The PDK used here is IHP SG13G2 with a modified .lib file: the timing, capacitance and power values were changed, while the .lef, .gds and wire RC files are unchanged. All results below are for the modified .lib, and differ from what the original PDK gives.

$ cat src/rtl/gcd_pkg.sv
// Shared types and sizing helpers for the binary (Stein) GCD engine.
package gcd_pkg;

  // Engine control states.
  typedef enum logic [1:0] {
    IDLE = 2'd0,
    RUN  = 2'd1,
    DONE = 2'd2
  } gcd_state_t;

  // Default operand/result width.
  localparam int NBITS_DEFAULT = 32;

  // Step counter width: worst case is 2*nbits steps, so 2*nbits+1 values
  // must fit without the counter wrapping.
  function automatic int cnt_width(input int nbits);
    return $clog2(2 * nbits + 2);
  endfunction

endpackage

$ cat src/rtl/gcd_stein_step.sv
// One combinational Stein GCD step: picks the first matching rule for the
// current (a, b, k) and produces the next operands or the final result.
module gcd_stein_step
  import gcd_pkg::*;
#(
  parameter int NBITS = NBITS_DEFAULT,
  parameter int K_W   = $clog2(NBITS + 1)
) (
  input  logic [NBITS-1:0] a,
  input  logic [NBITS-1:0] b,
  input  logic [K_W-1:0]   k,
  output logic [NBITS-1:0] a_next,
  output logic [NBITS-1:0] b_next,
  output logic [K_W-1:0]   k_next,
  output logic             term,
  output logic [NBITS-1:0] term_result
);

  // Rule priority chain; the final else covers "both odd, a < b".
  always_comb begin
    a_next      = a;
    b_next      = b;
    k_next      = k;
    term        = 1'b0;
    term_result = '0;
    if (a == '0) begin
      term        = 1'b1;
      term_result = b << k;
    end else if (b == '0) begin
      term        = 1'b1;
      term_result = a << k;
    end else if (a == b) begin
      term        = 1'b1;
      term_result = a << k;
    end else if (!a[0] && !b[0]) begin
      a_next = a >> 1;
      b_next = b >> 1;
      k_next = k + K_W'(1);
    end else if (!a[0]) begin
      a_next = a >> 1;
    end else if (!b[0]) begin
      b_next = b >> 1;
    end else if (a > b) begin
      a_next = (a - b) >> 1;
    end else begin
      b_next = (b - a) >> 1;
    end
  end

endmodule

$ cat src/rtl/gcd_stein.sv
// Binary GCD engine with valid/ready handshakes on both sides. Holds the
// IDLE/RUN/DONE control, operand registers, step counter and output latch;
// the per-step arithmetic lives in gcd_stein_step.
module gcd_stein
  import gcd_pkg::*;
#(
  parameter int NBITS = NBITS_DEFAULT,
  parameter int CNT_W = cnt_width(NBITS),
  parameter int K_W   = $clog2(NBITS + 1)
) (
  input  logic             clk,
  input  logic             reset_n,
  input  logic             in_valid,
  output logic             in_ready,
  input  logic [NBITS-1:0] a_in,
  input  logic [NBITS-1:0] b_in,
  output logic             out_valid,
  input  logic             out_ready,
  output logic [NBITS-1:0] result,
  output logic [CNT_W-1:0] cycles
);

  gcd_state_t       state_r, state_s;
  logic [NBITS-1:0] a_r, b_r;
  logic [K_W-1:0]   k_r;
  logic [CNT_W-1:0] cnt_r;
  logic [NBITS-1:0] result_r;
  logic [CNT_W-1:0] cycles_r;
  logic             in_ready_r, out_valid_r;
  logic             capture_s, step_s;

  logic [NBITS-1:0] a_next_s, b_next_s, term_result_s;
  logic [K_W-1:0]   k_next_s;
  logic             term_s;

  gcd_stein_step #(
    .NBITS (NBITS),
    .K_W   (K_W)
  ) u_step (
    .a           (a_r),
    .b           (b_r),
    .k           (k_r),
    .a_next      (a_next_s),
    .b_next      (b_next_s),
    .k_next      (k_next_s),
    .term        (term_s),
    .term_result (term_result_s)
  );

  // State register.
  always_ff @(posedge clk or negedge reset_n) begin
    if (!reset_n) begin
      state_r <= IDLE;
    end else begin
      state_r <= state_s;
    end
  end

  // Next-state decode plus capture/step strobes for the datapath.
  always_comb begin
    state_s   = state_r;
    capture_s = 1'b0;
    step_s    = 1'b0;
    case (state_r)
      IDLE: begin
        if (in_valid) begin
          capture_s = 1'b1;
          state_s   = RUN;
        end else begin
          state_s = IDLE;
        end
      end
      RUN: begin
        step_s = 1'b1;
        if (term_s) begin
          state_s = DONE;
        end else begin
          state_s = RUN;
        end
      end
      DONE: begin
        if (out_ready) begin
          state_s = IDLE;
        end else begin
          state_s = DONE;
        end
      end
      default: begin
        state_s = IDLE;
      end
    endcase
  end

  // Operand, step-count and result registers; result/cycles only change on
  // the terminating RUN cycle so they stay stable throughout DONE.
  always_ff @(posedge clk or negedge reset_n) begin
    if (!reset_n) begin
      a_r      <= '0;
      b_r      <= '0;
      k_r      <= '0;
      cnt_r    <= '0;
      result_r <= '0;
      cycles_r <= '0;
    end else if (capture_s) begin
      a_r   <= a_in;
      b_r   <= b_in;
      k_r   <= '0;
      cnt_r <= '0;
    end else if (step_s) begin
      cnt_r <= cnt_r + CNT_W'(1);
      if (term_s) begin
        result_r <= term_result_s;
        cycles_r <= cnt_r + CNT_W'(1);
      end else begin
        a_r <= a_next_s;
        b_r <= b_next_s;
        k_r <= k_next_s;
      end
    end else begin
      a_r <= a_r;
    end
  end

  // Handshake flags registered from the next state so they are glitch-free.
  always_ff @(posedge clk or negedge reset_n) begin
    if (!reset_n) begin
      in_ready_r  <= 1'b1;
      out_valid_r <= 1'b0;
    end else begin
      in_ready_r  <= (state_s == IDLE);
      out_valid_r <= (state_s == DONE);
    end
  end

  assign in_ready  = in_ready_r;
  assign out_valid = out_valid_r;
  assign result    = result_r;
  assign cycles    = cycles_r;

endmodule
$ cat config.mk
export PLATFORM = ihp-sg13g2
export DESIGN_NAME = gcd_stein
export DESIGN_NICKNAME = d
export VERILOG_FILES = /design/src/rtl/gcd_pkg.sv /design/src/rtl/gcd_stein_step.sv /design/src/rtl/gcd_stein.sv
export SDC_FILE = /design/constraint.sdc
export NUM_CORES = 1
export LEC_CHECK = 0
export BUFFER_PORTS_ARGS = -buffer_cell sg13g2_buf_1
export CAP_MARGIN = 20
export CORE_UTILIZATION = 45
export CTS_CLUSTER_SIZE = 4
export DETAILED_ROUTE_END_ITERATION = 10
export LIB_FILES = /design/modified/sg13g2_stdcell_typ_1p20V_25C.lib
export MAX_ROUTING_LAYER = Metal4
export PLACE_DENSITY_LB_ADDON = 0.08
export SKIP_LAST_GASP = 1
export SLEW_MARGIN = 40
export SYNTH_ARGS = -nofsm -noshare
export SYNTH_HDL_FRONTEND = slang
export SYNTH_SLANG_ARGS = --single-unit
export TNS_END_PERCENT = 30
$ cat constraint.sdc
create_clock -name clk -period 4.15 [get_ports clk]
set_input_delay 0.83 -clock clk [delete_from_list [all_inputs] [get_ports clk]]
set_output_delay 0.83 -clock clk [all_outputs]
set_load 0.01 [all_outputs]
$ cat ihp-sg13g2_excerpts/config.mk
# From ihp-sg13g2/config.mk (excerpt)
# The design's config.mk overrides what is set with ?=.
export DONT_USE_CELLS += \
sg13g2_lgcp_1 \
sg13g2_sighold \
sg13g2_slgcp_1 \
sg13g2_dfrbp_2
export IO_PLACER_V ?= Metal2
export IO_PLACER_H ?= Metal3
export CORE_MARGIN ?= 17.5
export PLACE_DENSITY ?= 0.65
export MIN_ROUTING_LAYER    ?= Metal2
export MAX_ROUTING_LAYER    ?= Metal5
$ cat ihp-sg13g2_excerpts/tech.lef
# From ihp-sg13g2/lef/sg13g2_tech.lef (excerpt)
LAYER Metal2
  TYPE ROUTING ;
  DIRECTION VERTICAL ;
  PITCH 0.48 ;
  WIDTH 0.20 ;
END Metal2
LAYER Metal3
  TYPE ROUTING ;
  DIRECTION HORIZONTAL ;
  PITCH 0.42 ;
  WIDTH 0.20 ;
END Metal3
LAYER Metal4
  TYPE ROUTING ;
  DIRECTION VERTICAL ;
  PITCH 0.48 ;
  WIDTH 0.20 ;
END Metal4
LAYER Metal5
  TYPE ROUTING ;
  DIRECTION HORIZONTAL ;
  PITCH 0.42 ;
  WIDTH 0.20 ;
END Metal5
# From ihp-sg13g2/lef/sg13g2_stdcell.lef (excerpt)
SITE CoreSite
  CLASS CORE ;
  SIZE 0.48 BY 3.78 ;
END CoreSite
$ cat ihp-sg13g2_excerpts/setRC.tcl
# From ihp-sg13g2/setRC.tcl (excerpt)
# kohm/um and pF/um, for estimates until the routed wires are extracted.
set_layer_rc -layer Metal2 -resistance 2.53519E-03 -capacitance 1.69121E-04
set_layer_rc -layer Metal3 -resistance 1.54329E-03 -capacitance 1.82832E-04
set_layer_rc -layer Metal4 -resistance 6.31424E-04 -capacitance 1.66454E-04
set_layer_rc -layer Metal5 -resistance 6.84051E-04 -capacitance 8.57431E-05
set_wire_rc -signal -resistance 2.07259E-03 -capacitance 1.73072E-04
set_wire_rc -clock -resistance 2.48603E-03 -capacitance 1.44812E-04
$ cat ihp-sg13g2_excerpts/modified/cells.lib
/* Modified .lib (not the original IHP SG13G2 values) */
/* An excerpt, not the whole library; the values are the modified ones that the flow read. It holds,
   for a selection of cell families, the type with the most instances after synthesis of run 1. Some
   cells of the worst setup path after synthesis of run 1 are included. Delay tables are given for
   some arcs of that path, cut to the rows and columns near its slews and loads. Of an arc's
   conditions, only those that set its delay on the path are kept. Further tables are examples, with
   their first few index points only. Other cells, attributes and tables are omitted. */
/* /design/modified/sg13g2_stdcell_typ_1p20V_25C.lib (modified) */
library (sg13g2_stdcell_typ_1p20V_25C) {
  delay_model : table_lookup;
  capacitive_load_unit (1,pf);
  leakage_power_unit : "1pW";
  time_unit : "1ns";
  voltage_unit : "1V";
  nom_voltage : 1.2;
  power_lut_template (POWER_7x7ds1) {
    variable_1 : input_transition_time;
    variable_2 : total_output_net_capacitance;
  }
  lu_table_template (TIMING_DELAY_7x7ds1) {
    variable_1 : input_net_transition;
    variable_2 : total_output_net_capacitance;
  }
  power_lut_template (passive_POWER_7x1ds1) {
    variable_1 : input_transition_time;
  }
  cell (sg13g2_a21o_1) {
    area : 12.7008;
    pin (X) {
      direction : "output";
      function : "((A1*A2)+B1)";
      max_capacitance : 0.3;
      timing () {
        related_pin : "A2";
        timing_sense : positive_unate;
        timing_type : combinational;
        when : "!B1";
        cell_fall (TIMING_DELAY_7x7ds1) {
          index_1 ("0.0186, 0.0966, 0.174");
          index_2 ("0.001, 0.0234");
          values ( \
            "0.102564, 0.168334", \
            "0.13444, 0.200881", \
            "0.156624, 0.224468" \
          );
        }
      }
    }
    pin (A1) {
      direction : "input";
      capacitance : 0.00274476;
    }
    pin (A2) {
      direction : "input";
      capacitance : 0.00283541;
    }
    pin (B1) {
      direction : "input";
      capacitance : 0.00265795;
    }
  }
  cell (sg13g2_a21oi_1) {
    area : 9.072;
    cell_leakage_power : 287.337;
    pin (Y) {
      direction : "output";
      function : "!((A1*A2)+B1)";
      max_capacitance : 0.3;
    }
    pin (A1) {
      direction : "input";
      capacitance : 0.00304406;
    }
    pin (A2) {
      direction : "input";
      capacitance : 0.00307998;
    }
    pin (B1) {
      direction : "input";
      capacitance : 0.00290707;
    }
  }
  cell (sg13g2_and2_1) {
    area : 9.072;
    cell_leakage_power : 187.15;
    pin (X) {
      direction : "output";
      function : "(A*B)";
      max_capacitance : 0.3;
      timing () {
        related_pin : "A";
        timing_sense : positive_unate;
        timing_type : combinational;
        cell_fall (TIMING_DELAY_7x7ds1) {
          index_1 ("0.0186, 0.0966");
          index_2 ("0.001, 0.0234, 0.039");
          values ( \
            "0.0417216, 0.0831005, 0.108944", \
            "0.0665538, 0.108964, 0.134912" \
          );
        }
      }
    }
    pin (A) {
      direction : "input";
      capacitance : 0.0019832;
    }
    pin (B) {
      direction : "input";
      capacitance : 0.00197817;
    }
  }
  cell (sg13g2_buf_1) {
    area : 7.2576;
    cell_leakage_power : 169.888;
    pin (X) {
      direction : "output";
      function : "A";
      max_capacitance : 0.3;
    }
    pin (A) {
      direction : "input";
      capacitance : 0.00178808;
    }
  }
  cell (sg13g2_buf_4) {
    area : 14.5152;
    pin (X) {
      direction : "output";
      function : "A";
      max_capacitance : 1.2;
      timing () {
        related_pin : "A";
        timing_sense : positive_unate;
        timing_type : combinational;
        cell_rise (TIMING_DELAY_7x7ds1) {
          index_1 ("0.0186, 0.0966");
          index_2 ("0.001, 0.0936");
          values ( \
            "0.0623592, 0.128895", \
            "0.0990546, 0.166632" \
          );
        }
      }
    }
    pin (A) {
      direction : "input";
      capacitance : 0.0029247;
    }
  }
  cell (sg13g2_dfrbpq_1) {
    area : 48.9888;
    cell_leakage_power : 1260.97;
    pin (Q) {
      direction : "output";
      function : "IQ";
      max_capacitance : 0.3;
      timing () {
        related_pin : "CLK";
        timing_sense : non_unate;
        timing_type : rising_edge;
        cell_rise (TIMING_DELAY_7x7ds1) {
          index_1 ("0.0186, 0.0966, 0.174");
          index_2 ("0.001, 0.0234, 0.039");
          values ( \
            "0.109418, 0.155089, 0.18541", \
            "0.135718, 0.181791, 0.212194", \
            "0.153686, 0.199675, 0.23007" \
          );
        }
      }
    }
    pin (CLK) {
      direction : "input";
      capacitance : 0.00202187;
      internal_power () {
        rise_power (passive_POWER_7x1ds1) {
          index_1 ("0.0186, 0.0966");
          values ( \
            "0.0114887, 0.0110869" \
          );
        }
      }
    }
    pin (D) {
      direction : "input";
      capacitance : 0.00103632;
    }
    pin (RESET_B) {
      direction : "input";
      capacitance : 0.00371326;
    }
    ff (IQ,IQN) {
      clear : "RESET_B'";
      clocked_on : "CLK";
      next_state : "D";
    }
  }
  cell (sg13g2_inv_1) {
    area : 5.4432;
    cell_leakage_power : 84.4243;
    pin (Y) {
      direction : "output";
      function : "!(A)";
      max_capacitance : 0.3;
      timing () {
        related_pin : "A";
        timing_sense : negative_unate;
        timing_type : combinational;
        cell_rise (TIMING_DELAY_7x7ds1) {
          index_1 ("0.0186, 0.0966");
          index_2 ("0.001, 0.0234");
          values ( \
            "0.0146009, 0.0602768", \
            "0.0282817, 0.0904391" \
          );
        }
      }
    }
    pin (A) {
      direction : "input";
      capacitance : 0.0029248;
    }
  }
  cell (sg13g2_mux2_1) {
    area : 18.144;
    cell_leakage_power : 342.411;
    pin (X) {
      direction : "output";
      function : "(!S*A0)+(S*A1)";
      max_capacitance : 0.3;
      timing () {
        related_pin : "A0";
        timing_sense : positive_unate;
        timing_type : combinational;
        cell_rise (TIMING_DELAY_7x7ds1) {
          index_1 ("0.0186, 0.0966, 0.174");
          index_2 ("0.001, 0.0234, 0.039");
          values ( \
            "0.0637652, 0.120764, 0.156591", \
            "0.0924288, 0.149696, 0.185601", \
            "0.111934, 0.169922, 0.205943" \
          );
        }
      }
      internal_power () {
        related_pin : "S";
        rise_power (POWER_7x7ds1) {
          index_1 ("0.0186, 0.0966, 0.174");
          index_2 ("0.001, 0.0234");
          values ( \
            "0.0123444, 0.012862", \
            "0.0122202, 0.0127116", \
            "0.0121778, 0.0125728" \
          );
        }
      }
    }
    pin (A0) {
      direction : "input";
      capacitance : 0.00214102;
    }
    pin (A1) {
      direction : "input";
      capacitance : 0.00222115;
    }
    pin (S) {
      direction : "input";
      capacitance : 0.00388874;
    }
  }
  cell (sg13g2_nand2_1) {
    area : 7.2576;
    cell_leakage_power : 166.553;
    pin (Y) {
      direction : "output";
      function : "!(A*B)";
      max_capacitance : 0.3;
    }
    pin (A) {
      direction : "input";
      capacitance : 0.00297251;
    }
    pin (B) {
      direction : "input";
      capacitance : 0.00306746;
    }
  }
  cell (sg13g2_nand2b_1) {
    area : 9.072;
    pin (Y) {
      direction : "output";
      function : "!(!A_N*B)";
      max_capacitance : 0.3;
      timing () {
        related_pin : "B";
        timing_sense : negative_unate;
        timing_type : combinational;
        cell_fall (TIMING_DELAY_7x7ds1) {
          index_1 ("0.0186, 0.0966");
          index_2 ("0.001, 0.0234");
          values ( \
            "0.0257417, 0.0901041", \
            "0.041595, 0.114217" \
          );
        }
      }
    }
    pin (A_N) {
      direction : "input";
      capacitance : 0.00230945;
    }
    pin (B) {
      direction : "input";
      capacitance : 0.00311613;
    }
  }
  cell (sg13g2_nor2_1) {
    area : 7.2576;
    cell_leakage_power : 171.652;
    pin (Y) {
      direction : "output";
      function : "!(A+B)";
      max_capacitance : 0.3;
      timing () {
        related_pin : "A";
        timing_sense : negative_unate;
        timing_type : combinational;
        cell_rise (TIMING_DELAY_7x7ds1) {
          index_1 ("0.0186, 0.0966, 0.174");
          index_2 ("0.001, 0.0234");
          values ( \
            "0.0356557, 0.146979", \
            "0.055769, 0.173434", \
            "0.0666978, 0.196517" \
          );
        }
      }
    }
    pin (A) {
      direction : "input";
      capacitance : 0.00258458;
    }
    pin (B) {
      direction : "input";
      capacitance : 0.0024812;
    }
  }
  cell (sg13g2_o21ai_1) {
    area : 9.072;
    cell_leakage_power : 293.805;
    pin (Y) {
      direction : "output";
      function : "!((A1+A2)*B1)";
      max_capacitance : 0.3;
      timing () {
        related_pin : "A2";
        timing_sense : negative_unate;
        timing_type : combinational;
        cell_rise (TIMING_DELAY_7x7ds1) {
          index_1 ("0.0186, 0.0966");
          index_2 ("0.001, 0.0234");
          values ( \
            "0.0520506, 0.192564", \
            "0.0782287, 0.224273" \
          );
        }
      }
      internal_power () {
        related_pin : "B1";
        rise_power (POWER_7x7ds1) {
          index_1 ("0.0186, 0.0966");
          index_2 ("0.001, 0.0234, 0.039");
          values ( \
            "0.00191602, 0.00249704, 0.00248842", \
            "0.0017425, 0.00223001, 0.0022741" \
          );
        }
      }
    }
    pin (A1) {
      direction : "input";
      capacitance : 0.00266352;
    }
    pin (A2) {
      direction : "input";
      capacitance : 0.00263907;
    }
    pin (B1) {
      direction : "input";
      capacitance : 0.00253561;
    }
  }
  cell (sg13g2_or2_1) {
    area : 9.072;
    cell_leakage_power : 257.365;
    pin (X) {
      direction : "output";
      function : "(A+B)";
      max_capacitance : 0.3;
    }
    pin (A) {
      direction : "input";
      capacitance : 0.00232062;
    }
    pin (B) {
      direction : "input";
      capacitance : 0.00215929;
    }
  }
  cell (sg13g2_or4_2) {
    area : 16.3296;
    pin (X) {
      direction : "output";
      function : "(A+B+C+D)";
      max_capacitance : 0.6;
      timing () {
        related_pin : "B";
        timing_sense : positive_unate;
        timing_type : combinational;
        cell_fall (TIMING_DELAY_7x7ds1) {
          index_1 ("0.0186, 0.0966, 0.174");
          index_2 ("0.001, 0.0468");
          values ( \
            "0.283405, 0.415189", \
            "0.316571, 0.448271", \
            "0.342715, 0.474784" \
          );
        }
      }
    }
    pin (A) {
      direction : "input";
      capacitance : 0.00241384;
    }
    pin (B) {
      direction : "input";
      capacitance : 0.00234542;
    }
    pin (C) {
      direction : "input";
      capacitance : 0.00231569;
    }
    pin (D) {
      direction : "input";
      capacitance : 0.00223538;
    }
  }
  cell (sg13g2_xnor2_1) {
    area : 14.5152;
    cell_leakage_power : 383.691;
    pin (Y) {
      direction : "output";
      function : "!(A^B)";
      max_capacitance : 0.3;
      timing () {
        related_pin : "A";
        timing_sense : non_unate;
        timing_type : combinational;
        cell_rise (TIMING_DELAY_7x7ds1) {
          index_1 ("0.0186, 0.0966");
          index_2 ("0.001, 0.0234, 0.039");
          values ( \
            "0.0549401, 0.188279, 0.27911", \
            "0.0827572, 0.220769, 0.311968" \
          );
        }
      }
    }
    pin (A) {
      direction : "input";
      capacitance : 0.00517205;
    }
    pin (B) {
      direction : "input";
      capacitance : 0.00468125;
    }
  }
}
Results with the modified .lib:
Yosys cells after proc, flatten, opt, wreduce, memory -nomap -nowiden
Cells that the tools add are included.

Register bits after elaboration: 120. Input bits: 68. Output and inout bits: 41.

$add $sub $neg: 4. Order comparisons: 1. Eq/ne operators: 11. Shifts and indexed selects: 2. Mux-type cells: 42. Bitwise gates (word level): 1. Reductions and logical operators: 16.

Operators with widths (count): 32-bit two-way mux (23); 32-bit zero test (2); 32-bit by 6-bit left shift with 32-bit output (2); 32-bit subtractor (2); 6-bit two-way mux (7); 32-bit == test (1); 32-bit > comparator (1); 7-bit two-way mux (2); 7-bit AND reduction (2); 6-bit AND reduction (2); 2-bit inequality test, second input constant (4); 4-bit by 1-bit inequality test with 1-bit output, second input constant (2); 7-bit by 1-bit adder with 7-bit output, second input constant (1); 1-bit two-way mux (7); 6-bit by 1-bit adder with 6-bit output, second input constant (1); 2-bit one-hot mux with 3 select lines (1); 5-bit AND reduction (1); 2-bit == test, second input constant (2); 2-bit zero test (2); 2-bit two-way mux (2); 4-bit by 3-bit inequality test with 1-bit output, second input constant (1); 2-bit nonzero test (2); 3-bit AND reduction (1); 3-bit nonzero test (1); other kinds (4) (5).

Longest topological paths before layout
Gate-level depths: netlist of run 1.

Word-level depth: 11. Gate-level depth with buffers: 18.

Cells and area by module
Synthesis of run 1 repeated with hierarchy kept, for this count alone.

Cells, all modules: 2097. Area, all modules: 26879.0 um2.

By module, submodules not included: gcd_stein_step (times used 1, cells each 1703, area an instance 16785.7 um2); gcd_stein (times used 1, cells each 394, area an instance 10093.4 um2).

Least setup slack after synthesis of run 1
Ideal clock, no wire load.

Path kind: register -> register. Start point: register b_r[27]. End point: register a_r[28]. Setup time: 0.082 ns. Data arrival time: 1.663 ns. Setup slack: 2.406 ns. Cell stages (with the launch flop): 18. Path buffers: 6. Path through: dfrbpq_1 > buf_4 > nand2b_1 > a21o_1 > buf_2 > a21o_1 > a221oi_1 > a221oi_1 > or4_2 > and2_1 > buf_8 > o21ai_1 > buf_4 > nand2_1 > buf_8 > buf_8 > o21ai_1 > a21o_1.

Longest elaborated chain between the ends: 11. Elaborated cells between the ends (all ways): 22. Those cells by class: 1 x add/sub; 1 x order compare; 5 x eq/ne; 13 x mux; 2 x reduce/logical.

RTL lines: start, declared (RTL line gcd_stein.sv:24) `logic [NBITS-1:0] a_r, b_r;`; start signal, assigned (RTL line gcd_stein.sv:106) `b_r <= b_in;`; start signal, assigned (RTL line gcd_stein.sv:116) `b_r <= b_next_s;`; 32-bit subtractor (RTL line gcd_stein_step.sv:44) `a_next = (a - b) >> 1;`; 32-bit two-way mux (RTL line gcd_stein_step.sv:43) `end else if (a > b) begin`; 32-bit two-way mux (RTL line gcd_stein_step.sv:41) `end else if (!b[0]) begin`; 32-bit two-way mux (RTL line gcd_stein_step.sv:39) `end else if (!a[0]) begin`; 32-bit two-way mux (RTL line gcd_stein_step.sv:35) `end else if (!a[0] && !b[0]) begin`; 32-bit two-way mux (RTL line gcd_stein_step.sv:32) `end else if (a == b) begin`; 32-bit two-way mux (RTL line gcd_stein_step.sv:29) `end else if (b == '0) begin`; 32-bit two-way mux (RTL line gcd_stein_step.sv:26) `if (a == '0) begin`; 32-bit two-way mux (RTL line gcd_stein.sv:111) `if (term_s) begin`; 32-bit two-way mux (RTL line gcd_stein.sv:109) `end else if (step_s) begin`; 32-bit two-way mux (RTL line gcd_stein.sv:104) `end else if (capture_s) begin`; end signal, assigned (RTL line gcd_stein.sv:105) `a_r <= a_in;`; end signal, assigned (RTL line gcd_stein.sv:115) `a_r <= a_next_s;`; end signal, assigned (RTL line gcd_stein.sv:120) `a_r <= a_r;`; end, declared (RTL line gcd_stein.sv:24).

Parallel ways exist; a longest one is shown, timed or not. The select of a mux whose other input is x is not followed. A chain may end at the register's enable or synchronous reset.

Worst setup path after layout of run 1
Start point: register b_r[23]. End point: register a_r[7].

Longest elaborated chain between the ends: 6. Elaborated cells between the ends (all ways): 11. Those cells by class: 1 x order compare; 5 x eq/ne; 3 x mux; 2 x reduce/logical.

RTL lines: parallel branches: the longest is 5 deep, another holds 32-bit > comparator; 7-bit AND reduction (no line) (*).

Every way passes the cells marked *.

Cells and area after synthesis of run 1, for the excerpt's cell types
Cells by type: o21ai_1 (count 278, area 2522.0 um2); nand2_1 (count 209, area 1516.8 um2); mux2_1 (count 148, area 2685.3 um2); nor2_1 (count 142, area 1030.6 um2); buf_1 (count 138, area 1001.5 um2); a21oi_1 (count 124, area 1124.9 um2); dfrbpq_1 (count 119, area 5829.7 um2); xnor2_1 (count 83, area 1204.8 um2); inv_1 (count 72, area 391.9 um2); a21o_1 (count 45, area 571.5 um2); nand2b_1 (count 45, area 408.2 um2); buf_4 (count 35, area 508.0 um2); and2_1 (count 31, area 281.2 um2); or2_1 (count 13, area 117.9 um2); or4_2 (count 1, area 16.3 um2); other types (24) (count 441, area 5340.8 um2); total (count 1924, area 24551.6 um2).

Cell delays on the worst setup path before layout of run 1
Ideal clock, no wire load.

Path kind: register -> register. Launch clock arrival: 0.0000 ns.

Arcs: dfrbpq_1 (pins CLK -> Q, edge in and out rise -> rise, slew at the input 0.0000 ns, fanout 1, load 0.0030 pF, arc delay 0.1073 ns); buf_4 (pins A -> X, edge in and out rise -> rise, slew at the input 0.0175 ns, fanout 9, load 0.0284 pF, arc delay 0.0815 ns); nand2b_1 (pins B -> Y, edge in and out rise -> fall, slew at the input 0.0397 ns, fanout 2, load 0.0058 pF, arc delay 0.0444 ns); a21o_1 (pins A2 -> X, edge in and out fall -> fall, slew at the input 0.0339 ns, fanout 1, load 0.0020 pF, arc delay 0.1119 ns); buf_2 (pins A -> X, edge in and out fall -> fall, slew at the input 0.0254 ns, fanout 5, load 0.0134 pF, arc delay 0.0712 ns); a21o_1 (pins B1 -> X, edge in and out fall -> fall, slew at the input 0.0298 ns, fanout 1, load 0.0028 pF, arc delay 0.1020 ns); a221oi_1 (pins C1 -> Y, edge in and out fall -> rise, slew at the input 0.0277 ns, fanout 1, load 0.0031 pF, arc delay 0.0816 ns); a221oi_1 (pins B2 -> Y, edge in and out rise -> fall, slew at the input 0.1113 ns, fanout 3, load 0.0071 pF, arc delay 0.1148 ns); or4_2 (pins B -> X, edge in and out fall -> fall, slew at the input 0.0928 ns, fanout 2, load 0.0076 pF, arc delay 0.3341 ns); and2_1 (pins A -> X, edge in and out fall -> fall, slew at the input 0.0748 ns, fanout 1, load 0.0066 pF, arc delay 0.0702 ns); buf_8 (pins A -> X, edge in and out fall -> fall, slew at the input 0.0242 ns, fanout 10, load 0.0280 pF, arc delay 0.0662 ns); o21ai_1 (pins A2 -> Y, edge in and out fall -> rise, slew at the input 0.0230 ns, fanout 1, load 0.0030 pF, arc delay 0.0664 ns); buf_4 (pins A -> X, edge in and out rise -> rise, slew at the input 0.0603 ns, fanout 8, load 0.0225 pF, arc delay 0.0976 ns); nand2_1 (pins B -> Y, edge in and out rise -> fall, slew at the input 0.0362 ns, fanout 1, load 0.0066 pF, arc delay 0.0441 ns); buf_8 (pins A -> X, edge in and out fall -> fall, slew at the input 0.0376 ns, fanout 5, load 0.0207 pF, arc delay 0.0696 ns); buf_8 (pins A -> X, edge in and out fall -> fall, slew at the input 0.0211 ns, fanout 10, load 0.0251 pF, arc delay 0.0640 ns); o21ai_1 (pins A2 -> Y, edge in and out fall -> rise, slew at the input 0.0220 ns, fanout 1, load 0.0027 pF, arc delay 0.0640 ns); a21o_1 (pins B1 -> X, edge in and out rise -> rise, slew at the input 0.0586 ns, fanout 1, load 0.0010 pF, arc delay 0.0719 ns).

Data arrival time: 1.6627 ns. Required time: 4.0685 ns. Setup slack: 2.4058 ns.

Results with the modified .lib:
==> results of run 1 <==
area by class of cell:
| class | count | area [um2] | area share, % |
|---|---|---|---|
| clock buffer | 58 | 1586 | 6.160 |
| multi-input combinational | 1467 | 15560 | 60.43 |
| inverter | 75 | 413.7 | 1.607 |
| timing repair buffer | 325 | 2359 | 9.162 |
| sequential | 119 | 5830 | 22.64 |
logic make-up after synthesis:
family                 after synthesis  synth area share, %
flip-flops                         119                23.74
AO/OA/AOI/OAI                      576                23.76
AND/OR/NAND/NOR                    643                22.36
XOR/XNOR                            96                5.676
buffers and inverters              338                12.90
multiplexers                       152                11.56
sequential cells by signal (all words and copies together) (netlist names), 6 cells and up:
signal / count
cnt_r: 7
b_r: 32
k_r: 6
result: 32
cycles: 7
a_r: 32
metal layers:
metal	vias up	global-route usage (%)	wire length, um
Metal5	-	-	0
Metal4	0	0.7853	4737
Metal3	607	21.70	34070
Metal2	6983	29.61	33560
Metal1	6968	-	-
placed cells by master, fill, tap and decap left out, types with 36 or more instances in the layout:
cell type,Yosys,final
sg13g2_buf_1,138,325
sg13g2_o21ai_1,278,278
sg13g2_nand2_1,209,209
sg13g2_mux2_1,148,148
sg13g2_nor2_1,142,142
sg13g2_a21oi_1,124,124
sg13g2_dfrbpq_1,119,119
sg13g2_xnor2_1,83,83
sg13g2_inv_1,72,72
sg13g2_a22oi_1,70,70
sg13g2_a221oi_1,56,56
sg13g2_nor2b_1,47,47
sg13g2_nand2b_1,45,45
sg13g2_a21o_1,45,45
sg13g2_nand3_1,36,36
path summary, 6_finish.rpt:
check / from / endpoint / slack [ps] / cells after the start
worst min-delay path: result[8] / result[8] / 190 / 2
min in group asynchronous: reset_n / b_r[25] / 740 / 1
worst min register to register: result[8] / result[8] / 190 / 2
max in group asynchronous: reset_n / result[7] / 2530 / 6
worst max-delay path: b_r[23] / a_r[7] / 1370 / 15
worst max register to register: b_r[23] / a_r[7] / 1370 / 15
report_power, final:
part | switching, mW | total, mW | internal (mW)
Combinational | 4.03 | 7.09 | 3.06
Sequential | 0.320 | 2.45 | 2.13
Clock | 0.457 | 1.62 | 1.15
Total | 4.80 | 11.2 | 6.35
worst max-delay path, delay by kind of cell (launching register included):
family	cells	cell delay (ps)
flops	1	150
compound gates	5	860
buf+inv	4	770
simple gates	6	900
==> results_tabular.tex, run 1 <==
\begin{tabular}{lr}
\hline
Metric & Value \\
\hline
\multicolumn{2}{l}{\textbf{Timing}} \\
\quad Setup repair after global routing missed its margin & false \\
\quad Shortest period the worst path allows & 2775 ps \\
\quad Setup total negative slack & 0 ps \\
\quad Achievable clock frequency & 360.3 MHz \\
\quad Slew @ Worst Pin & 652.7 ps \\
\quad Smallest hold slack & 190.5 ps \\
\quad Relative slew slack & 73.97\% \\
\quad Clock Skews & 7.545 ps \\
\quad Number of max-fanout violations in the final report & 1 \\
\quad Post-route clock period utilization & 66.88\% \\
\quad Final Max Slew Viols & 0 \\
\quad Number of endpoints failing setup at the final stage & 0 \\
\quad Final hold violation count & 0 \\
\quad Post-route setup slack & 1375 ps \\
\multicolumn{2}{l}{\textbf{CTS}} \\
\quad Bufs on Longest Clock Path & 3 \\
\quad TritonCTS clock tree & built \\
\quad Number of post-CTS setup repair buffers & 0 \\
\quad Clock transition at the registers of the reported paths & 20 ps \\
\quad Number of clock sinks seen by CTS & 119 \\
\quad Buffer cell driving the clock tree root & sg13g2\_buf\_8 \\
\quad Number of H-tree branching levels & 5 \\
\quad Number of instances resized during post-cts repair & 0 \\
\quad Number of buffers created by CTS & 49 \\
\quad Source-to-sink clock delay at the later pin of the worst-skew pair & 290 ps \\
\quad CTS hold repair buffers & 0 \\
\multicolumn{2}{l}{\textbf{Critical path}} \\
\quad Data arrival time of the critical path & 2980 ps \\
\quad Most common cell on crit path & sg13g2\_buf\_1 \\
\quad Worst path cell trace & buf\_1 -> nor2b\_1 -> or2\_1 -> a21o\_1 -> a221oi\_1 -> a221oi\_1 -> or4\_2 -> and2\_1 -> o21ai\_1 -> buf\_1 -> and2\_1 -> buf\_1 -> buf\_1 -> nor3\_2 -> a21o\_1 \\
\quad Required time at the endpoint of the critical path & 4360 ps \\
\quad Worst setup path class & flip-flop to flip-flop \\
\quad Largest stage delay, worst path & 360 ps \\
\quad Kind of launch point of the worst setup path & flip-flop \\
\quad Kind of end point of the critical path & flip-flop \\
\quad Slowest library cell on the worst path & sg13g2\_or4\_2 \\
\quad Peak fanout along the critical path & 8 \\
\multicolumn{2}{l}{\textbf{Place}} \\
\quad Total placed instance area & 24160 um2 \\
\quad Weighted congestion reported at the end of routability-driven placement & 0.6448 \\
\quad Placed Cells & 1986 \\
\quad HPWL after detailed placement & 58.32 mm \\
\quad Placement-stage worst setup slack & 1443 ps \\
\quad Count of port buffers added during placement & 108 \\
\multicolumn{2}{l}{\textbf{Synthesis}} \\
\quad Dominant cell by count in the synthesized netlist & sg13g2\_o21ai\_1 \\
\quad Most area-consuming cells after synthesis & sg13g2\_dfrbpq\_1, sg13g2\_mux2\_1, sg13g2\_o21ai\_1 \\
\quad Flop and latch count out of synthesis & 119 \\
\quad Mapped Avg Cell Area & 12.76 um2 \\
\quad Number of distinct library cells after synthesis & 39 \\
\quad Top post-synthesis cells by count & sg13g2\_o21ai\_1, sg13g2\_nand2\_1, sg13g2\_mux2\_1 \\
\quad Cell taking the most area after synthesis & sg13g2\_dfrbpq\_1 \\
\quad Number of instances in the synthesized netlist & 1924 \\
\quad Top cell type's share of synthesized area & 23.74\% \\
\quad Main synth FF type & sg13g2\_dfrbpq\_1 \\
\quad Sequential element share of the synthesized area & 23.74\% \\
\quad Synthesized cell area & 24550 um2 \\
\quad Synth Net Count & 1992 \\
\quad YS warnings & 1 \\
\multicolumn{2}{l}{\textbf{Die}} \\
\quad Well tap count & 0 \\
\quad Number of placed I/O pins & 109 \\
\quad Number of rows created at floorplan & 61 \\
\quad Initial cell density of the core & 45.65\% \\
\quad Std-Cell Core Area & 53790 um2 \\
\quad Height of the die & 268.6 um \\
\quad DIE WIDTH & 268.6 um \\
\quad Die area & 72140 um2 \\
\multicolumn{2}{l}{\textbf{Global route}} \\
\quad Global router's overall resource usage & 17.72\% \\
\quad Maximum number of pins on one net before global-route repair & 17 \\
\quad Wire length of the first global-routing pass & 106.1 mm \\
\quad Vias in the first global route & 14360 \\
\quad Final global-route overflow total & 0 \\
\quad Initial antenna violation count & 0 \\
\multicolumn{2}{l}{\textbf{Finish}} \\
\quad Post-layout utilization of the core & 47.86\% \\
\quad Filler cells & 3363 \\
\quad Post-route cell area & 25740 um2 \\
\quad Net count reported at finish & 2105 \\
\quad Share of final-layout standard cells stronger than drive strength 1 & 3.767\% \\
\quad Synthesis-to-finish area growth & 4.847\% \\
\quad Non-filler instance count after layout & 2044 \\
\quad Antenna fix cells & 0 \\
\multicolumn{2}{l}{\textbf{Hold path}} \\
\quad Tightest Hold Check Type & flip-flop to flip-flop \\
\multicolumn{2}{l}{\textbf{Detailed routing}} \\
\quad Number of vias in the routed layout & 14560 \\
\quad Count of TritonRoute iterations in the first routing pass & 5 \\
\quad Via density & 7.122 \\
\quad Detailed Route Iter0 Violations & 1128 \\
\quad Routed len/inst & 35.40 um \\
\quad DRC violations left & 0 \\
\quad Total wire length & 72.37 mm \\
\quad Number of antenna-violating nets in the routed design & 0 \\
\multicolumn{2}{l}{\textbf{Outcome}} \\
\quad Violations in the final reports & max-fanout violations \\
\quad Run status & finished, violations left \\
\multicolumn{2}{l}{\textbf{Run}} \\
\quad Max-cap violations & 0 \\
\multicolumn{2}{l}{\textbf{Power and ir drop}} \\
\quad Overall power consumption & 11.15 mW \\
\quad Leakage dissipation & 3884 nW \\
\quad Power density over the cells & 433.2 nW/um2 \\
\quad Maximum VDD drop & 0.02981 V \\
\hline
\end{tabular}
Note: power is estimated with default switching activity, not from simulation.
==> run 2, diff against run 1 <==
Clock period 4.15 ns to 2.3 ns, I/O delays scaled along.
Results with the modified .lib:
==> run 2 against run 1 <==
  * Combinational power up 85%
  * Flip-flop and latch count unchanged
  * Core utilization up 0.95 points
  * First-iteration DRC count up 3.8%
  * Clock-buffer cell count unchanged
  * Worst hold slack worse by 2.4 ps
  * Routed wire length up 0.51%
  * Die area unchanged
  * Critical endpoint is now b_r[8]
  * The run still ends with max-fanout violations unresolved
  * Setup slack worse by 1200 ps
  * Non-clock buffer count up 64
  * Final area up 2.0%
  * Maximum frequency up 29%
==> results_tabular.tex, run 2 (synthesis results as in run 1) <==
\begin{tabular}{lr}
\hline
Metric & Value \\
\hline
\multicolumn{2}{l}{\textbf{Outcome}} \\
\quad Run status & finished, violations left (unchanged) \\
\quad Violations in the final reports & max-fanout violations (unchanged) \\
\multicolumn{2}{l}{\textbf{Critical path}} \\
\quad Data arrival time of the critical path & 2360 ps (was 2980 ps) \\
\quad Kind of end point of the critical path & flip-flop (unchanged) \\
\quad Largest stage delay, worst path & 250 ps (was 360 ps) \\
\quad Worst path cell trace & xnor2\_1 -> nand4\_1 -> nor3\_1 -> a22oi\_1 -> a221oi\_1 -> buf\_2 -> nor4\_1 -> nor2\_1 -> buf\_1 -> buf\_1 -> o21ai\_1 -> a221oi\_1 -> nor3\_1 -> a21o\_1 (was buf\_1 -> nor2b\_1 -> or2\_1 -> a21o\_1 -> a221oi\_1 -> a221oi\_1 -> or4\_2 -> and2\_1 -> o21ai\_1 -> buf\_1 -> and2\_1 -> buf\_1 -> buf\_1 -> nor3\_2 -> a21o\_1) \\
\quad Required time at the endpoint of the critical path & 2510 ps (was 4360 ps) \\
\quad Peak fanout along the critical path & 8 (unchanged) \\
\quad Slowest library cell on the worst path & sg13g2\_a221oi\_1 (was sg13g2\_or4\_2) \\
\quad Worst reg2reg path startpoint & b\_r[7] (was b\_r[23]) \\
\quad Worst setup path class & flip-flop to flip-flop (unchanged) \\
\quad First element of the critical path & b\_r[7] (was b\_r[23]) \\
\quad Kind of launch point of the worst setup path & flip-flop (unchanged) \\
\multicolumn{2}{l}{\textbf{Detailed routing}} \\
\quad Total wire length & 72.73 mm (was 72.37 mm) \\
\quad Count of TritonRoute iterations in the first routing pass & 5 (unchanged) \\
\quad Routed len/inst & 34.50 um (was 35.40 um) \\
\quad Detailed Route Iter0 Violations & 1171 (was 1128) \\
\quad Via density & 7.002 (was 7.122) \\
\quad DRC violations left & 0 (unchanged) \\
\quad Number of vias in the routed layout & 14760 (was 14560) \\
\quad Number of antenna-violating nets in the routed design & 0 (unchanged) \\
\multicolumn{2}{l}{\textbf{Place}} \\
\quad Count of port buffers added during placement & 108 (unchanged) \\
\quad HPWL after detailed placement & 59.14 mm (was 58.32 mm) \\
\quad Weighted congestion reported at the end of routability-driven placement & 0.6998 (was 0.6448) \\
\quad Placed Cells & 2044 (was 1986) \\
\quad Placement-stage worst setup slack & 119.9 ps (was 1443 ps) \\
\multicolumn{2}{l}{\textbf{Finish}} \\
\quad Area taken by multi-input logic gates & 15560 um2 (about the same) \\
\quad Antenna fix cells & 0 (unchanged) \\
\quad Leading cell types in the layout, fill and taps excluded & sg13g2\_buf\_1, sg13g2\_o21ai\_1, sg13g2\_nand2\_1 (unchanged) \\
\quad Storage cell area & 5830 um2 (unchanged) \\
\quad Post-layout utilization of the core & 48.81\% (was 47.86\%) \\
\quad Synthesis-to-finish area growth & 6.931\% (was 4.847\%) \\
\quad Non-filler instance count after layout & 2108 (was 2044) \\
\quad Share of final-layout standard cells stronger than drive strength 1 & 4.839\% (was 3.767\%) \\
\quad Filler cells & 3392 (was 3363) \\
\quad Net count reported at finish & 2169 (was 2105) \\
\quad Most common cell after layout, fill and taps aside & sg13g2\_buf\_1 (unchanged) \\
\multicolumn{2}{l}{\textbf{Timing}} \\
\quad Smallest hold slack & 188.1 ps (was 190.5 ps) \\
\quad Post-route clock period utilization & 93.41\% (was 66.88\%) \\
\quad Relative slew slack & 85.83\% (was 73.97\%) \\
\quad Slew @ Worst Pin & 355.2 ps (was 652.7 ps) \\
\quad Number of max-fanout violations in the final report & 1 (unchanged) \\
\quad Achievable clock frequency & 465.5 MHz (was 360.3 MHz) \\
\quad Number of endpoints failing setup at the final stage & 0 (unchanged) \\
\quad Final hold violation count & 0 (unchanged) \\
\quad Final Max Slew Viols & 0 (unchanged) \\
\quad Shortest period the worst path allows & 2148 ps (was 2775 ps) \\
\quad Post-route setup slack & 151.6 ps (was 1375 ps) \\
\quad Clock Skews & 21.18 ps (was 7.545 ps) \\
\multicolumn{2}{l}{\textbf{Global route}} \\
\quad Wire length of the first global-routing pass & 107.5 mm (was 106.1 mm) \\
\quad Maximum number of pins on one net before global-route repair & 17 (unchanged) \\
\quad Final global-route overflow total & 0 (unchanged) \\
\quad Global router's overall resource usage & 17.94\% (was 17.72\%) \\
\quad Initial antenna violation count & 0 (unchanged) \\
\quad Vias in the first global route & 14660 (was 14360) \\
\multicolumn{2}{l}{\textbf{CTS}} \\
\quad TritonCTS clock tree & built (unchanged) \\
\quad Number of clock sinks seen by CTS & 119 (unchanged) \\
\quad Source-to-sink clock delay at the later pin of the worst-skew pair & 300 ps (was 290 ps) \\
\quad Clock transition at the registers of the reported paths & 20 ps (about the same) \\
\quad Number of H-tree branching levels & 5 (unchanged) \\
\quad Bufs on Longest Clock Path & 3 (unchanged) \\
\quad Number of buffers created by CTS & 49 (unchanged) \\
\quad Buffer cell driving the clock tree root & sg13g2\_buf\_8 (unchanged) \\
\multicolumn{2}{l}{\textbf{Power and ir drop}} \\
\quad Leakage dissipation & 3801 nW (was 3884 nW) \\
\quad Power density over the cells & 778.7 nW/um2 (was 433.2 nW/um2) \\
\quad Overall power consumption & 20.45 mW (was 11.15 mW) \\
\quad Maximum VDD drop & 0.01603 V (was 0.02981 V) \\
\multicolumn{2}{l}{\textbf{Die}} \\
\quad Die area & 72140 um2 (unchanged) \\
\quad Initial cell density of the core & 45.65\% (unchanged) \\
\quad Height of the die & 268.6 um (unchanged) \\
\quad Number of rows created at floorplan & 61 (unchanged) \\
\quad DIE WIDTH & 268.6 um (unchanged) \\
\quad Std-Cell Core Area & 53790 um2 (unchanged) \\
\quad Well tap count & 0 (unchanged) \\
\quad Number of placed I/O pins & 109 (unchanged) \\
\multicolumn{2}{l}{\textbf{Run}} \\
\quad Max-cap violations & 0 (unchanged) \\
\multicolumn{2}{l}{\textbf{Hold path}} \\
\quad Tightest Hold Check Type & flip-flop to flip-flop (unchanged) \\
\quad Source of the worst hold timing path & result[11] (was result[8]) \\
\hline
\end{tabular}
## run 2: timing repair
item,CTS,global route
hold buffers,0,0
resized for setup,0,1
setup buffers,0,6
setup endpoints to repair,0,29
## run 2: path summary, 6_finish.rpt
kind                               to  slack, ps  cells after the start
min in group asynchronous     a_r[31]        480                      1
hold reg to reg            result[11]        190                      2
hold / removal             result[11]        190                      2
setup / recovery               b_r[8]        150                     14
setup reg to reg               b_r[8]        150                     14
max in group asynchronous      b_r[4]       1250                      4
## run 2: report_power, final
part | switching [mW] | internal (mW) | total, mW
Combinational | 7.33 | 5.74 | 13.1
Sequential | 0.618 | 3.84 | 4.46
Clock | 0.829 | 2.08 | 2.92
## run 2: cell type report
type                    instances  area share, %
multi-input cells            1467          59.26
repair buffers                389          10.92
flip-flops and latches        119          22.20
clock buffers                  58          6.040
inverters                      75          1.576
## run 2: metrics by stage
step	setup TNS (ps)	cell area [um2]
finish	0	26260
global route	-24.79	26260
CTS	0	26200
detailed placement	0	24620
global placement	0	24620
floorplan	0	24550
## run 2: layer usage
layer   up-vias  GRT usage [%]  routed length, um
Metal1     7084              -                  -
Metal2     7046          29.12              33220
Metal3      630          22.16              34480
Metal4        0          1.410               5035
Metal5        -              -                  0
## run 2: worst max-delay path: cells and delay by family (launching register included)
kind	cells	cell delay (ps)
AO/OA/AOI/OAI	5	730
AND/OR/NAND/NOR	5	480
buffers and inverters	3	460
flip-flops	1	240
XOR/XNOR	1	180
==> run 3, diff against run 2 <==
Settings changed: CELL_PAD_IN_SITES_DETAIL_PLACEMENT set to 2, CELL_PAD_IN_SITES_GLOBAL_PLACEMENT set to 2, CORE_UTILIZATION 45 to 36.
Results with the modified .lib:
==> run 3 against run 2 <==
  * The flow still finishes with violations (max-fanout violations)
  * Largest power group unchanged
  * Routed wire length up 19%
  * Power up 4.0%
  * Via count up 0.74%
  * Die area up 22%
  * Clock power down 1%
  * Flip-flop and latch count unchanged
  * First-iteration DRC count down 7.8%
  * Final area up 0.56%
  * Critical path depth down 2
  * Register-to-register slack about the same
  * Setup slack worse by 9.3 ps
  * Core utilization down 9.4 points
==> results_tabular.tex, run 3 (synthesis results as in run 1) <==
\begin{tabular}{lr}
\hline
Metric & Value \\
\hline
\multicolumn{2}{l}{\textbf{Critical path}} \\
\quad Required time at the endpoint of the critical path & 2540 ps (was 2510 ps) \\
\quad Bufs and invs on worst path & 3 (unchanged) \\
\quad Peak fanout along the critical path & 8 (unchanged) \\
\quad Endpoint of the lowest-slack register-to-register path & result[23] (was b\_r[8]) \\
\quad Kind of launch point of the worst setup path & flip-flop (unchanged) \\
\quad Largest stage delay, worst path & 230 ps (was 250 ps) \\
\quad Worst setup path class & flip-flop to flip-flop (unchanged) \\
\quad Slowest library cell on the worst path & sg13g2\_and4\_1 (was sg13g2\_a221oi\_1) \\
\quad Total stage count of the critical path & 12 (was 14) \\
\quad Internal reg-to-reg setup slack & 140 ps (was 150 ps) \\
\quad Worst path cell trace & buf\_1 -> xnor2\_1 -> nand4\_1 -> nor4\_2 -> and4\_1 -> nor2\_1 -> nor3\_1 -> buf\_1 -> buf\_1 -> a22oi\_1 -> a21oi\_1 -> mux2\_1 (was xnor2\_1 -> nand4\_1 -> nor3\_1 -> a22oi\_1 -> a221oi\_1 -> buf\_2 -> nor4\_1 -> nor2\_1 -> buf\_1 -> buf\_1 -> o21ai\_1 -> a221oi\_1 -> nor3\_1 -> a21o\_1) \\
\quad Data arrival time of the critical path & 2390 ps (was 2360 ps) \\
\quad Worst reg2reg path startpoint & b\_r[24] (was b\_r[7]) \\
\quad Kind of end point of the critical path & flip-flop (unchanged) \\
\quad Cell family with the largest share of critical-path delay & simple AND/OR/NAND/NOR gates (was compound AO/OA/AOI/OAI gates) \\
\quad Most common cell on crit path & sg13g2\_buf\_1 \\
\quad Number of cells on the worst reg-to-reg path & 12 (was 14) \\
\multicolumn{2}{l}{\textbf{Timing}} \\
\quad Number of endpoints failing setup at the final stage & 0 (unchanged) \\
\quad Final Max Slew Viols & 0 (unchanged) \\
\quad Post-route clock period utilization & 93.81\% (was 93.41\%) \\
\quad Post-route setup slack & 142.3 ps (was 151.6 ps) \\
\quad Number of max-fanout violations in the final report & 1 (unchanged) \\
\quad Clock Skews & 19.24 ps (was 21.18 ps) \\
\quad Shortest period the worst path allows & 2158 ps (was 2148 ps) \\
\quad Achievable clock frequency & 463.5 MHz (was 465.5 MHz) \\
\quad Setup repair after global routing missed its margin & true \\
\quad Slew @ Worst Pin & 502.6 ps (was 355.2 ps) \\
\quad Final hold violation count & 0 (unchanged) \\
\quad Relative slew slack & 79.96\% (was 85.83\%) \\
\multicolumn{2}{l}{\textbf{CTS}} \\
\quad Bufs on Longest Clock Path & 3 (unchanged) \\
\quad Number of buffers created by CTS & 49 (unchanged) \\
\quad Clock transition at the registers of the reported paths & 20 ps (about the same) \\
\quad CTS hold repair buffers & 0 (unchanged) \\
\quad Number of H-tree branching levels & 5 (unchanged) \\
\quad Number of clock sinks seen by CTS & 119 (unchanged) \\
\quad TritonCTS clock tree & built (unchanged) \\
\quad Buffer cell driving the clock tree root & sg13g2\_buf\_8 (unchanged) \\
\quad Source-to-sink clock delay at the later pin of the worst-skew pair & 320 ps (was 300 ps) \\
\multicolumn{2}{l}{\textbf{Power and ir drop}} \\
\quad Maximum VDD drop & 0.01316 V (was 0.01603 V) \\
\quad Overall power consumption & 21.26 mW (was 20.45 mW) \\
\quad Leakage dissipation & 5427 nW (was 3801 nW) \\
\quad Power density over the cells & 805.1 nW/um2 (was 778.7 nW/um2) \\
\multicolumn{2}{l}{\textbf{Finish}} \\
\quad Storage cell area & 5830 um2 (unchanged) \\
\quad Synthesis-to-finish area growth & 7.530\% (was 6.931\%) \\
\quad Filler cells & 4766 (was 3392) \\
\quad Most common cell after layout, fill and taps aside & sg13g2\_buf\_1 (unchanged) \\
\quad Area taken by multi-input logic gates & 15600 um2 (was 15560 um2) \\
\quad Leading cell types in the layout, fill and taps excluded & sg13g2\_buf\_1, sg13g2\_o21ai\_1, sg13g2\_nand2\_1 (unchanged) \\
\quad Antenna fix cells & 0 (unchanged) \\
\quad Net count reported at finish & 2181 (was 2169) \\
\quad Share of final-layout standard cells stronger than drive strength 1 & 5.566\% (was 4.839\%) \\
\multicolumn{2}{l}{\textbf{Hold path}} \\
\quad Tightest Hold Check Type & flip-flop to flip-flop (unchanged) \\
\quad Source of the worst hold timing path & result[8] (was result[11]) \\
\quad Hold Path Stages & 2 (unchanged) \\
\quad Endpoint, Worst Hold & result[8] (was result[11]) \\
\multicolumn{2}{l}{\textbf{Detailed routing}} \\
\quad Total wire length & 86.90 mm (was 72.73 mm) \\
\quad DRC violations left & 0 (unchanged) \\
\quad Amount of wire on Metal4 after detailed routing & 3.703 mm (was 5.035 mm) \\
\quad Count of TritonRoute iterations in the first routing pass & 5 (unchanged) \\
\quad Metal3 routed WL & 39.70 mm (was 34.48 mm) \\
\quad Total routed wire length on the Metal2 layer & 43.49 mm (was 33.22 mm) \\
\quad Number of vias in the routed layout & 14870 (was 14760) \\
\quad Routed len/inst & 40.99 um (was 34.50 um) \\
\quad Via density & 7.014 (was 7.002) \\
\quad Detailed Route Iter0 Violations & 1080 (was 1171) \\
\quad Number of antenna-violating nets in the routed design & 0 (unchanged) \\
\multicolumn{2}{l}{\textbf{Die}} \\
\quad Initial cell density of the core & 36.65\% (was 45.65\%) \\
\quad Number of rows created at floorplan & 68 (was 61) \\
\quad Std-Cell Core Area & 66990 um2 (was 53790 um2) \\
\quad Die area & 87710 um2 (was 72140 um2) \\
\quad Number of placed I/O pins & 109 (unchanged) \\
\quad Height of the die & 296.2 um (was 268.6 um) \\
\quad DIE WIDTH & 296.2 um (was 268.6 um) \\
\quad Well tap count & 0 (unchanged) \\
\multicolumn{2}{l}{\textbf{Global route}} \\
\quad Initial antenna violation count & 0 (unchanged) \\
\quad Final global-route overflow total & 0 (unchanged) \\
\quad Global router's overall resource usage & 17.57\% (was 17.94\%) \\
\quad Vias in the first global route & 15670 (was 14660) \\
\quad Maximum number of pins on one net before global-route repair & 17 (unchanged) \\
\quad Wire length of the first global-routing pass & 125.8 mm (was 107.5 mm) \\
\multicolumn{2}{l}{\textbf{Outcome}} \\
\quad Violations in the final reports & max-fanout violations (unchanged) \\
\quad Run status & finished, violations left (unchanged) \\
\multicolumn{2}{l}{\textbf{Run}} \\
\quad Max-cap violations & 0 (unchanged) \\
\multicolumn{2}{l}{\textbf{Place}} \\
\quad Weighted congestion reported at the end of routability-driven placement & 0.6426 (was 0.6998) \\
\quad HPWL after detailed placement & 71.52 mm (was 59.14 mm) \\
\quad Placement-stage worst setup slack & 113.8 ps (was 119.9 ps) \\
\quad Count of port buffers added during placement & 108 (unchanged) \\
\hline
\end{tabular}
[run 3: per-layer routing]
layer	part of all wire [%]	global-route usage [%]	up-vias
Metal4	4.3	0.8148	0
Metal5	0	-	-
Metal1	-	-	7117
Metal3	46	20.66	394
Metal2	50	30.39	7358
[run 3: worst max-delay path by stage]
| stage | start | endpoint | slack (ps) |
|---|---|---|---|
| final | b_r[24] | result[23] | 140 |
| after global routing | b_r[7] | a_r[20] | -30 |
| after CTS | b_r[26] | a_r[25] | 100 |
| after detailed placement | b_r[26] | a_r[2] | 110 |
| after global placement | a_r[1] | b_r[24] | 150 |
| after floorplan | b_r[27] | a_r[28] | 560 |
[run 3: area by class of cell]
class	count	area share, %
inverters	75	1.567
clock buffers	58	6.006
repair buffers	401	11.26
multi-input cells	1467	59.08
flip-flops and latches	119	22.08
[run 3: what timing repair did]
item	in CTS	in global routing
resized for setup	0	9
setup buffers	0	7
setup endpoints to repair	0	38
[run 3: worst min-delay path, stage by stage, from the launching register on]
cell and delay, ps:
sg13g2_dfrbpq_1 120, sg13g2_nand2_1 20, sg13g2_o21ai_1 30
[run 3: where the power goes]
part | internal (mW) | total, mW | switching (mW)
registers | 3.84 | 4.47 | 0.630
logic | 5.86 | 13.9 | 8.04
clock network | 2.09 | 2.88 | 0.793
total | 11.8 | 21.3 | 9.47
[run 3: through the flow]
stage          instances  hold slack [ps]  area [um2]  setup TNS [ps]  utilization [%]
3_3_place_gp        2055            184.8       24710               0            36.89
4_1_cts             2113            192.2       26300               0            39.25
5_1_grt             2120            176.6       26400          -83.64            39.41
6_report            2120            188.3       26400               0            39.41
2_1_floorplan       1924            196.9       24550               0                -
3_5_place_dp        2055            188.3       24710               0            36.89
